**config.mk**
```make
export PLATFORM = ihp-sg13g2
export DESIGN_NAME = mult_div_unit
export DESIGN_NICKNAME = d
export VERILOG_FILES = /design/src/rtl/mult_div_unit.sv
export SDC_FILE = /design/constraint.sdc
export NUM_CORES = 1
export LEC_CHECK = 0
export BUFFER_PORTS_ARGS = -buffer_cell sg13g2_buf_2
export CAP_MARGIN = 20
export CORE_UTILIZATION = 30
export DETAILED_ROUTE_END_ITERATION = 10
export PLACE_DENSITY = 0.53
export SYNTH_ARGS = -nofsm -noshare
export SYNTH_HDL_FRONTEND = slang
export SYNTH_SLANG_ARGS = --single-unit
```
**constraint.sdc**
```tcl
create_clock -name clk -period 3 [get_ports clk]
set_input_delay 0.15 -clock clk [delete_from_list [all_inputs] [get_ports clk]]
set_output_delay 0.15 -clock clk [all_outputs]
set_load 0.02 [all_outputs]
```
**src/rtl/mult_div_unit.sv**
```systemverilog
// Sequential MULT/MULTU/DIV/DIVU unit with HI/LO result registers.
// A start in IDLE gives 32 shift-add or restoring-divide iterations, then one finalize edge.
module mult_div_unit #(
    parameter int unsigned WIDTH = 32
) (
    input  logic             clk,
    input  logic             reset_n,
    input  logic             start,
    input  logic [1:0]       op,
    input  logic [WIDTH-1:0] a,
    input  logic [WIDTH-1:0] b,
    output logic             busy,
    output logic             done,
    output logic             div_by_zero,
    output logic [WIDTH-1:0] hi,
    output logic [WIDTH-1:0] lo
);

    localparam int unsigned DW    = 2 * WIDTH;
    localparam int unsigned CNT_W = 5;

    typedef enum logic [1:0] {
        S_IDLE = 2'd0,
        S_RUN  = 2'd1,
        S_DONE = 2'd2
    } state_e;

    state_e             state_q, state_d;
    logic [CNT_W-1:0]   cnt_q, cnt_d;
    logic               last_q, last_d;
    logic [DW-1:0]      acc_q, acc_d;
    logic [WIDTH-1:0]   opa_q, opa_d;
    logic [WIDTH-1:0]   opb_q, opb_d;
    logic               is_div_q, is_div_d;
    logic               neg_q, neg_d;
    logic               neg_rem_q, neg_rem_d;
    logic               dbz_flag_q, dbz_flag_d;
    logic               busy_q, busy_d;
    logic               done_q, done_d;
    logic               dbz_q, dbz_d;
    logic [WIDTH-1:0]   hi_q, hi_d;
    logic [WIDTH-1:0]   lo_q, lo_d;

    logic               signed_op;
    logic [WIDTH-1:0]   a_mag, b_mag;
    logic [WIDTH:0]     mul_sum;
    logic [DW-1:0]      mul_next;
    logic [WIDTH:0]     div_tmp, div_diff;
    logic [DW-1:0]      div_next;
    logic [DW-1:0]      prod;
    logic [WIDTH-1:0]   quo, rem;

    // Operand magnitudes for signed ops, taken at capture
    always_comb begin
        signed_op = ~op[0];
        a_mag     = (signed_op && a[WIDTH-1]) ? WIDTH'(-a) : a;
        b_mag     = (signed_op && b[WIDTH-1]) ? WIDTH'(-b) : b;
    end

    // One iteration of each algorithm; acc holds {upper, multiplier/dividend bits}
    always_comb begin
        mul_sum  = {1'b0, acc_q[DW-1:WIDTH]} + {1'b0, opa_q};
        mul_next = acc_q[0] ? {mul_sum, acc_q[WIDTH-1:1]} : {1'b0, acc_q[DW-1:1]};
        div_tmp  = acc_q[DW-1:WIDTH-1];
        div_diff = div_tmp - {1'b0, opb_q};
        div_next = div_diff[WIDTH] ? {div_tmp[WIDTH-1:0], acc_q[WIDTH-2:0], 1'b0}
                                   : {div_diff[WIDTH-1:0], acc_q[WIDTH-2:0], 1'b1};
    end

    // Sign correction applied on the finalize edge
    always_comb begin
        prod = neg_q ? DW'(-acc_q) : acc_q;
        quo  = neg_q ? WIDTH'(-acc_q[WIDTH-1:0]) : acc_q[WIDTH-1:0];
        rem  = neg_rem_q ? WIDTH'(-acc_q[DW-1:WIDTH]) : acc_q[DW-1:WIDTH];
    end

    always_comb begin
        state_d    = state_q;
        cnt_d      = cnt_q;
        last_d     = last_q;
        acc_d      = acc_q;
        opa_d      = opa_q;
        opb_d      = opb_q;
        is_div_d   = is_div_q;
        neg_d      = neg_q;
        neg_rem_d  = neg_rem_q;
        dbz_flag_d = dbz_flag_q;
        busy_d     = busy_q;
        done_d     = 1'b0;
        dbz_d      = 1'b0;
        hi_d       = hi_q;
        lo_d       = lo_q;

        unique case (state_q)
            S_IDLE: begin
                busy_d = 1'b0;
                if (start) begin
                    state_d    = S_RUN;
                    busy_d     = 1'b1;
                    cnt_d      = '0;
                    last_d     = 1'b0;
                    opa_d      = a_mag;
                    opb_d      = b_mag;
                    is_div_d   = op[1];
                    neg_d      = signed_op & (a[WIDTH-1] ^ b[WIDTH-1]);
                    neg_rem_d  = signed_op & a[WIDTH-1];
                    dbz_flag_d = op[1] & (b == '0);
                    acc_d      = op[1] ? {{WIDTH{1'b0}}, a_mag} : {{WIDTH{1'b0}}, b_mag};
                end
            end
            S_RUN: begin
                if (last_q) begin
                    state_d = S_DONE;
                    busy_d  = 1'b0;
                    done_d  = 1'b1;
                    if (!is_div_q) begin
                        hi_d = prod[DW-1:WIDTH];
                        lo_d = prod[WIDTH-1:0];
                    end else if (dbz_flag_q) begin
                        // Divide by zero returns all-ones quotient and the original dividend
                        dbz_d = 1'b1;
                        lo_d  = '1;
                        hi_d  = neg_rem_q ? WIDTH'(-opa_q) : opa_q;
                    end else begin
                        lo_d = quo;
                        hi_d = rem;
                    end
                end else begin
                    acc_d = is_div_q ? div_next : mul_next;
                    cnt_d = cnt_q + CNT_W'(1);
                    if (cnt_q == CNT_W'(WIDTH - 1)) begin
                        last_d = 1'b1;
                    end
                end
            end
            S_DONE: begin
                state_d = S_IDLE;
                busy_d  = 1'b0;
            end
            default: begin
                state_d = S_IDLE;
                busy_d  = 1'b0;
            end
        endcase
    end

    always_ff @(posedge clk or negedge reset_n) begin
        if (!reset_n) begin
            state_q    <= S_IDLE;
            cnt_q      <= '0;
            last_q     <= 1'b0;
            acc_q      <= '0;
            opa_q      <= '0;
            opb_q      <= '0;
            is_div_q   <= 1'b0;
            neg_q      <= 1'b0;
            neg_rem_q  <= 1'b0;
            dbz_flag_q <= 1'b0;
            busy_q     <= 1'b0;
            done_q     <= 1'b0;
            dbz_q      <= 1'b0;
            hi_q       <= '0;
            lo_q       <= '0;
        end else begin
            state_q    <= state_d;
            cnt_q      <= cnt_d;
            last_q     <= last_d;
            acc_q      <= acc_d;
            opa_q      <= opa_d;
            opb_q      <= opb_d;
            is_div_q   <= is_div_d;
            neg_q      <= neg_d;
            neg_rem_q  <= neg_rem_d;
            dbz_flag_q <= dbz_flag_d;
            busy_q     <= busy_d;
            done_q     <= done_d;
            dbz_q      <= dbz_d;
            hi_q       <= hi_d;
            lo_q       <= lo_d;
        end
    end

    assign busy        = busy_q;
    assign done        = done_q;
    assign div_by_zero = dbz_q;
    assign hi          = hi_q;
    assign lo          = lo_q;

endmodule

```
==> results of run 1 <==
[power by group through the flow]
stage | clock network [uW] | logic (uW) | registers [uW]
floorplan | 0 | 7270 | 6150
global placement | 0 | 8810 | 6700
detailed placement | 0 | 8910 | 6730
CTS | 2480 | 8980 | 6710
global route | 2580 | 10100 | 6870
finish | 2460 | 8990 | 6680
[flip-flops by register name, indices dropped and copies added, names as in the netlist, 2 cells and up]
| name | cells |
|---|---|
| opb_q | 32 |
| state_q | 2 |
| opa_q | 32 |
| cnt_q | 5 |
| lo | 32 |
| hi | 32 |
| acc_q | 64 |
[worst paths after layout]
| kind | slack, ns | end | cells past startpoint | startpoint |
|---|---|---|---|---|
| min in group asynchronous | 0.20 | state_q[1] | 1 | reset_n |
| worst max register to register | 0.27 | acc_q[32] | 18 | acc_q[31] |
| max in group asynchronous | 1.94 | acc_q[34] | 4 | reset_n |
| worst min-delay path | 0.12 | opb_q[0] | 3 | b[0] |
| worst min register to register | 0.28 | hi[25] | 2 | hi[25] |
| worst max-delay path | 0.27 | acc_q[32] | 18 | acc_q[31] |
[per-stage QoR]
stage          hold slack, ns  setup WS, ns  utilization  instances
2_1_floorplan           0.247         0.505            -       2428
3_5_place_dp            0.277         0.168        0.309       2505
4_1_cts                0.0680         0.159        0.323       2539
5_1_grt                0.0827        0.0419        0.324       2544
6_report                0.121         0.269        0.324       2544
3_3_place_gp            0.275         0.211        0.309       2504
[area by class of cell]
class,instances,area share
clock buffer,33,0.0444
timing repair buffer,400,0.0963
sequential,207,0.301
clock inverter,1,0.000161
inverter,116,0.0187
multi-input combinational,1787,0.540
[worst max-delay path, cell delays in order (launching register included)]
cell	delay [ns]
dfrbpq_1	0.23
nand2b_1	0.18
o21ai_1	0.16
o21ai_1	0.11
a22oi_1	0.20
a221oi_1	0.14
buf_2	0.14
a221oi_1	0.16
buf_2	0.13
o21ai_1	0.08
and3_1	0.10
a221oi_1	0.12
or3_1	0.16
buf_8	0.10
buf_8	0.07
buf_1	0.18
nor2_1	0.08
xnor2_1	0.13
o21ai_1	0.14
[routing by layer]
metal | vias to the layer above | GRT usage
Metal5 | - | 0
Metal4 | 0 | 0.000914
Metal3 | 255 | 0.142
Metal2 | 7347 | 0.155
Metal1 | 8444 | -
[cell families after synthesis]
kind of cell	Yosys count	share of synthesized area
XOR/XNOR	294	0.135
multiplexers	45	0.0259
AND/OR/NAND/NOR	852	0.230
AO/OA/AOI/OAI	596	0.185
flip-flops	207	0.321
buffers and inverters	434	0.103
[cells in the final DEF (no fill, tap or decap), drive strengths merged, types with 17 or more instances in the layout]
master,synthesis,layout
dfrbpq,207,207
or2,47,47
and2,31,31
nor4,27,27
nand2,315,315
mux2,45,45
inv,116,117
nand2b,47,47
a21oi,126,126
a22oi,102,102
xnor2,202,202
nand3,58,58
nor2b,36,36
xor2,92,92
buf,318,433
a221oi,33,33
nor3,41,41
or3,17,17
nor2,177,177
a21o,20,20
nand4,20,20
o21ai,315,315
[timing repair]
action	CTS	global route
setup buffers	0	5
endpoints found under the setup margin	0	25
resized for setup	0	1
==> impl_metrics.yaml, run 1 <==
timing:
  drv_fanout: 0
  worst_slew_pin_slew_ns: 0.368
  rsz0062_at_grt: "no"
  drv_slew: 0
  maxSlewHeadroom: 0.853
  finalSetupViolations: 0
  finalClockSkew_ns: 0.00803
  hold_viol_final: 0
  finalWorstPathRequiredPeriod_ns: 2.73
  period_share: 0.910
  fmax_mhz: 366
  fin_setup_tns_ns: 0
layout:
  final_cell_area_um2: 33700
  num_antenna_cells: 0
  ff_latch_area_um2: 10100
  multi_input_area_um2: 18200
  drive_gt1_frac: 0.0794
  fin_nets: 2612
  syn2layout_area_growth_pct: 6.77
  fillCellCount: 6986
detailed_routing:
  drtIter0Drc: 893
  vias: 16046
  wl_per_cell_um: 29.1
  first_pass_iters: 5
  drt-metal2-wl_um: 34000
  top_layer_used: "Metal4"
  dr_wl_metal4_um: 1400
  totalWireLength_um: 74100
  dr_wl_metal3_um: 38800
  vias_per_cell: 6.31
  drc_errors: 0
  postRouteAntennaNets: 0
power:
  switching_share: 0.387
  seq_power_share: 0.369
  clockPowerShare: 0.136
  p_per_area_nw_per_um2: 538
  peakVddDrop_mv: 16.2
  power_frac_comb: 0.496
  fin_total_pwr_uw: 18100
  p_int_uw: 11100
  leakagePower_uw: 4.55
  power.switching_uw: 7010
logic_synthesis:
  synth-seq-cells: 207
  netlist.area_leader.share: 0.321
  syn_nets: 2497
  synthTopCellsByArea: "dfrbpq_1 32%, xnor2_1 9.3%, o21ai_1 9.0%, nand2_1 7.2%, buf_1 5.8%"
  synth_flop_cell: "dfrbpq_1"
  synth_seq_area_share: 0.321
  synthTopCellsByCount: "315 x nand2_1, 315 x o21ai_1, 254 x buf_1"
  synth_cell_types: 34
  syn_inst: 2428
  yosys_warnings: 1
  syn_area_um2: 31600
  yosys.area.top_type: "dfrbpq_1"
  syn_avg_cell_area_um2: 13.0
critical_path:
  worstSetupStartpointType: "register"
  crit_fanout: 8
  crit_path_end_kind: "register"
  worst_ep_required_time_ns: 3.12
  arrival_ns: 2.85
  worstSetupPathType: "register to register"
floorplanning:
  placementRows: 85
  ios: 136
  taps: 0
  start_util: 0.303
  coreArea_um2: 104000
  dieArea_um2: 129000
  die_x_um: 359
  dieHeight_um: 359
global_routing:
  grt_max_degree: 9
  grt_usage: 0.0744
  overflow: 0
  antenna_found_initial: 0
  grt_pass1_wl_um: 114000
  grt_pass1_vias: 16686
clock_tree:
  clkLatencyLatePin_ns: 0.26
  cts_max_path_buffers: 3
  path_clk_slew_ns: 0.03
  clock_tree.root_cell: "buf_16"
  ctsHoldBuffers: 0
  htreeDepth: 2
  cts_buffers: 31
  cts.sinks: 207
  cts_tree: "done"
placed_design:
  place_area_um2: 32200
  dp_hpwl_um: 61800
  gp_congestion: 0.531
  io_buffers: 135
hold_path:
  hold_class: "input pin to register"
run_status:
  status: "finished, final reports clean"
run:
  cap_viol_max_count: 0
(Power assumes the default switching activity.)
==> run 2, diff against run 1 <==
PLACE_DENSITY = 0.55   (was 0.53)
clock period = 2.5 ns   (was 3 ns; I/O delays follow)
==> impl_metrics.yaml, run 2 (synthesis gave the netlist of run 1 again) <==
run_status:
  status: "finished, violations left"
  violations: "setup timing"
power:
  p_int_uw: 13600
  p_per_area_nw_per_um2: 639
  leakagePower_uw: 4.48
  seq_power_share: 0.359
  peakVddDrop_mv: 24.3
  fin_total_pwr_uw: 22200
  power.switching_uw: 8630
  power_frac_comb: 0.508
  switching_share: 0.389
  clockPowerShare: 0.133
timing:
  finalWorstPathRequiredPeriod_ns: 2.50
  finalSetupViolations: 1
  worst_slew_pin_slew_ns: 0.378
  rsz0062_at_grt: "yes"
  period_share: 1.00
  fmax_mhz: 399
  drv_slew: 0
  finalWorstSetupSlack_ns: -0.00422
  drv_fanout: 0
  finalClockSkew_ns: 0.00871
  fin_hold_ws_ns: 0.118
  hold_viol_final: 0
  maxSlewHeadroom: 0.849
critical_path:
  crit_start: "acc_q[3]"
  crit_end: "lo[9]"
  worstSetupPathType: "register to register"
  crit_path_end_kind: "register"
  ff2ff_setup_slack_ns: -0.004
  max_stage_delay_ns: 0.25
  arrival_ns: 2.63
  cp_slowest_cell: "or4_1"
  worst_ep_required_time_ns: 2.62
  crit_fanout: 2
  reg2reg_from: "acc_q[3]"
  cp_common_cell: "buf_1"
  rr_endpoint: "lo[9]"
  worstSetupStartpointType: "register"
  reg2reg_depth: 25
global_routing:
  antenna_found_initial: 0
  overflow: 0
  grt_pass1_wl_um: 116000
  grt_pass1_vias: 16988
  grt_max_degree: 9
  grt_usage: 0.0756
floorplanning:
  taps: 0
  ios: 136
  start_util: 0.303
  placementRows: 85
  coreArea_um2: 104000
  die_x_um: 359
  dieHeight_um: 359
  dieArea_um2: 129000
clock_tree:
  htreeDepth: 2
  cts_max_path_buffers: 3
  clkLatencyLatePin_ns: 0.26
  cts_tree: "done"
  ctsHoldBuffers: 0
  clock_tree.root_cell: "buf_16"
  cts.sinks: 207
  path_clk_slew_ns: 0.03
  cts_buffers: 31
layout:
  final_cell_count_no_fill: 2656
  num_antenna_cells: 0
  drive_gt1_frac: 0.0877
  syn2layout_area_growth_pct: 9.93
  fin_nets: 2724
  layout_commonest_cell: "buf_1"
  largest_reg_flops: 64
  top_register: "acc_q"
  final_cell_mix: "345 x buf_1, 315 x o21ai_1, 314 x nand2_1"
placed_design:
  dp_hpwl_um: 63500
  io_buffers: 135
  gp_congestion: 0.533
  place_inst: 2569
detailed_routing:
  drtIter0Drc: 1066
  vias: 16703
  vias_per_cell: 6.29
  drc_errors: 0
  wl_per_cell_um: 28.9
  postRouteAntennaNets: 0
  first_pass_iters: 5
  totalWireLength_um: 76700
hold_path:
  hold_class: "input pin to register"
run:
  cap_viol_max_count: 0
run 2: changes by cell type in the layout (fill, tap and decap cells not counted), sizes merged:
| cell | previous run | this run |
|---|---|---|
| buf | 433 | 545 |
run 2: per-layer routing:
layer | vias up | global-route usage | routed length (um)
Metal5 | - | 0 | 40
Metal4 | 4 | 0.000718 | 1440
Metal3 | 330 | 0.140 | 38900
Metal2 | 7700 | 0.163 | 36300
Metal1 | 8669 | - | -
run 2: what timing repair did:
| action | in CTS | in global routing |
|---|---|---|
| setup endpoints to repair | 2 | 58 |
| setup buffers | 1 | 53 |
| cloned | 0 | 0 |
| resized for setup | 0 | 30 |
| pin swaps | 1 | 39 |
run 2: final cells by class:
class | instances | area [um^2]
clock buffer | 33 | 1500
clock inverter | 1 | 5.44
fill | 6980 | 69400
inverter | 116 | 631
multi-input combinational | 1787 | 18300
sequential | 207 | 10200
timing repair buffer | 512 | 4160
run 2: worst max-delay path, delay by kind of cell, from the launching register on:
kind                   cells  cell delay [ns]
buffers and inverters     19             1.28
AND/OR/NAND/NOR            3             0.60
flip-flops                 1             0.17
AO/OA/AOI/OAI              2             0.17
XOR/XNOR                   1             0.14
run 2: how the worst min path moves through the flow:
stage / end / cells after the start / slack, ns / startpoint
after floorplan: acc_q[0] / 0 / 0.22 / reset_n
after global placement: lo[0] / 2 / 0.27 / lo[0]
after detailed placement: lo[0] / 2 / 0.28 / lo[0]
after CTS: opa_q[0] / 2 / 0.07 / a[0]
after global routing: opa_q[0] / 2 / 0.08 / a[0]
final: opa_q[0] / 2 / 0.12 / a[0]
run 2: power by group through the flow:
stage,registers [uW],clock network (uW),logic (uW)
floorplan,7370,0,8720
global placement,7980,0,10900
detailed placement,8010,0,11000
CTS,7990,2970,11100
global route,8180,3090,12600
finish,7970,2950,11300
run 2: stage by stage:
| step | worst slack (ns) | instance area (um^2) | utilization | setup TNS [ns] |
|---|---|---|---|---|
| global placement | 0.0393 | 32600 | 0.314 | 0 |
| detailed placement | -0.0142 | 32600 | 0.314 | -0.0177 |
| finish | -0.00422 | 34700 | 0.334 | -0.00422 |
| global route | -0.103 | 34700 | 0.334 | -1.06 |
| CTS | 0.00187 | 34200 | 0.328 | 0 |
| floorplan | 0.00521 | 31600 | - | 0 |
==> run 3, diff against run 2 <==
CORE_MARGIN = 24   (was not set)
==> impl_metrics.yaml, run 3 (synthesis gave the netlist of run 1 again) <==
run_status:
  status: "finished, violations left"
  violations: "setup timing"
detailed_routing:
  drc_errors: 0
  drtIter0Drc: 833
  vias_per_cell: 6.34
  totalWireLength_um: 78800
  postRouteAntennaNets: 0
  first_pass_iters: 5
  wl_per_cell_um: 29.8
  vias: 16763
power:
  peakVddDrop_mv: 23.9
  p_per_area_nw_per_um2: 651
  leakagePower_uw: 4.49
layout:
  largest_reg_flops: 64
  drive_gt1_frac: 0.0976
  fin_nets: 2711
  fin_util: 0.333
  top_register: "acc_q"
  final_cell_count_no_fill: 2643
  layout_commonest_cell: "buf_1"
  syn2layout_area_growth_pct: 10.0
  num_antenna_cells: 0
  final_cell_mix: "325 x buf_1, 315 x o21ai_1, 314 x nand2_1"
  fillCellCount: 6976
  final_cell_area_um2: 34800
critical_path:
  max_stage_delay_ns: 0.21
  path_depth: 18
  worstSetupStartpointType: "register"
  worst_ep_required_time_ns: 2.63
  reg2reg_depth: 18
  arrival_ns: 2.64
  ff2ff_setup_slack_ns: -0.009
  cp_slowest_cell: "dfrbpq_2"
  path_cells: "nand2b_2, o21ai_1, o21ai_1, a22oi_1, a221oi_1, buf_2, a221oi_1, buf_4, o21ai_1, nand3_1, a221oi_1, or3_1, buf_2, buf_8, buf_8, and3_1, a221oi_1, nand3_1"
  crit_fanout: 7
  crit_buf_inv: 5
  critPathTopFamily: "compound AO/OA/AOI/OAI gates"
  rr_endpoint: "acc_q[52]"
  worstSetupPathType: "register to register"
  crit_path_end_kind: "register"
  crit_start: "acc_q[31]"
  cp_common_cell: "a221oi_1"
  reg2reg_from: "acc_q[31]"
  crit_end: "acc_q[52]"
hold_path:
  hold_path_depth: 3
  hold_class: "input pin to register"
floorplanning:
  start_util: 0.303
  coreArea_um2: 104000
  placementRows: 85
  taps: 0
  die_x_um: 372
  ios: 136
  dieHeight_um: 372
  dieArea_um2: 139000
timing:
  drv_fanout: 0
  hold_viol_final: 0
  period_share: 1.00
  rsz0062_at_grt: "yes"
  finalWorstPathRequiredPeriod_ns: 2.51
  finalSetupViolations: 1
  worst_slew_pin_slew_ns: 0.565
  fin_setup_tns_ns: -0.00877
  fmax_mhz: 399
  finalClockSkew_ns: 0.0109
  drv_slew: 0
  finalWorstSetupSlack_ns: -0.00877
  maxSlewHeadroom: 0.775
clock_tree:
  clkLatencyLatePin_ns: 0.27
  ctsHoldBuffers: 0
  path_clk_slew_ns: 0.03
  cts_buffers: 31
  cts.sinks: 207
  clock_tree.root_cell: "buf_16"
  cts_max_path_buffers: 3
  htreeDepth: 2
  cts_tree: "done"
global_routing:
  grt_pass1_vias: 16797
  grt_max_degree: 9
  grt_usage: 0.0724
  overflow: 0
  antenna_found_initial: 0
  grt_pass1_wl_um: 118000
run:
  cap_viol_max_count: 0
placed_design:
  gp_congestion: 0.501
  place_inst: 2580
  dp_hpwl_um: 65100
  place_area_um2: 32700
  io_buffers: 135
-- run 3: where the power goes --
group	internal, uW	switching [uW]
Sequential	6810	1080
Combinational	5110	6650
Clock	1920	1060
-- run 3: layout make-up --
cell class,instances,area (um^2),share of cell area
clock buffers,33,1500,0.0431
clock inverters,1,5.44,0.000157
inverters,116,631,0.0182
multi-input cells,1787,18400,0.529
flip-flops and latches,207,10200,0.292
repair buffers,499,4100,0.118
-- run 3: worst min path at each step --
stage	startpoint	end	slack, ns
2_1_floorplan	reset_n	acc_q[0]	0.22
3_3_place_gp	lo[0]	lo[0]	0.27
3_5_place_dp	hi[25]	hi[25]	0.28
4_1_cts	b[0]	opb_q[0]	0.06
5_1_grt	a[0]	opa_q[0]	0.06
6_report	b[31]	opb_q[31]	0.11
-- run 3: layer usage --
metal   track usage  wire length, um
Metal5            0               19
Metal4     0.000883             2330
Metal3        0.126            38000
Metal2        0.167            38500
-- run 3: worst reg2reg max path: stages, from the launching register on --
cell	delay, ns
dfrbpq_2	0.21
nand2b_2	0.16
o21ai_1	0.18
o21ai_1	0.14
a22oi_1	0.18
a221oi_1	0.17
buf_2	0.12
a221oi_1	0.16
buf_4	0.14
o21ai_1	0.07
nand3_1	0.06
a221oi_1	0.05
or3_1	0.21
buf_2	0.10
buf_8	0.09
buf_8	0.07
and3_1	0.08
a221oi_1	0.09
nand3_1	0.10
-- run 3: per-stage QoR --
step / power (uW) / setup slack [ns] / hold WS (ns)
3_5_place_dp: 19100 / -0.0625 / 0.276
5_1_grt: 24300 / -0.202 / 0.0641
4_1_cts: 22200 / 0.00370 / 0.0616
2_1_floorplan: 16100 / 0.00521 / 0.222
6_report: 22600 / -0.00877 / 0.106
3_3_place_gp: 18900 / -0.0225 / 0.274
-- run 3: repair_timing --
item	in CTS	in global routing
resized for setup	2	53
setup buffers	5	25
gates cloned	0	0
pin swaps	5	49
setup endpoints to repair	6	61
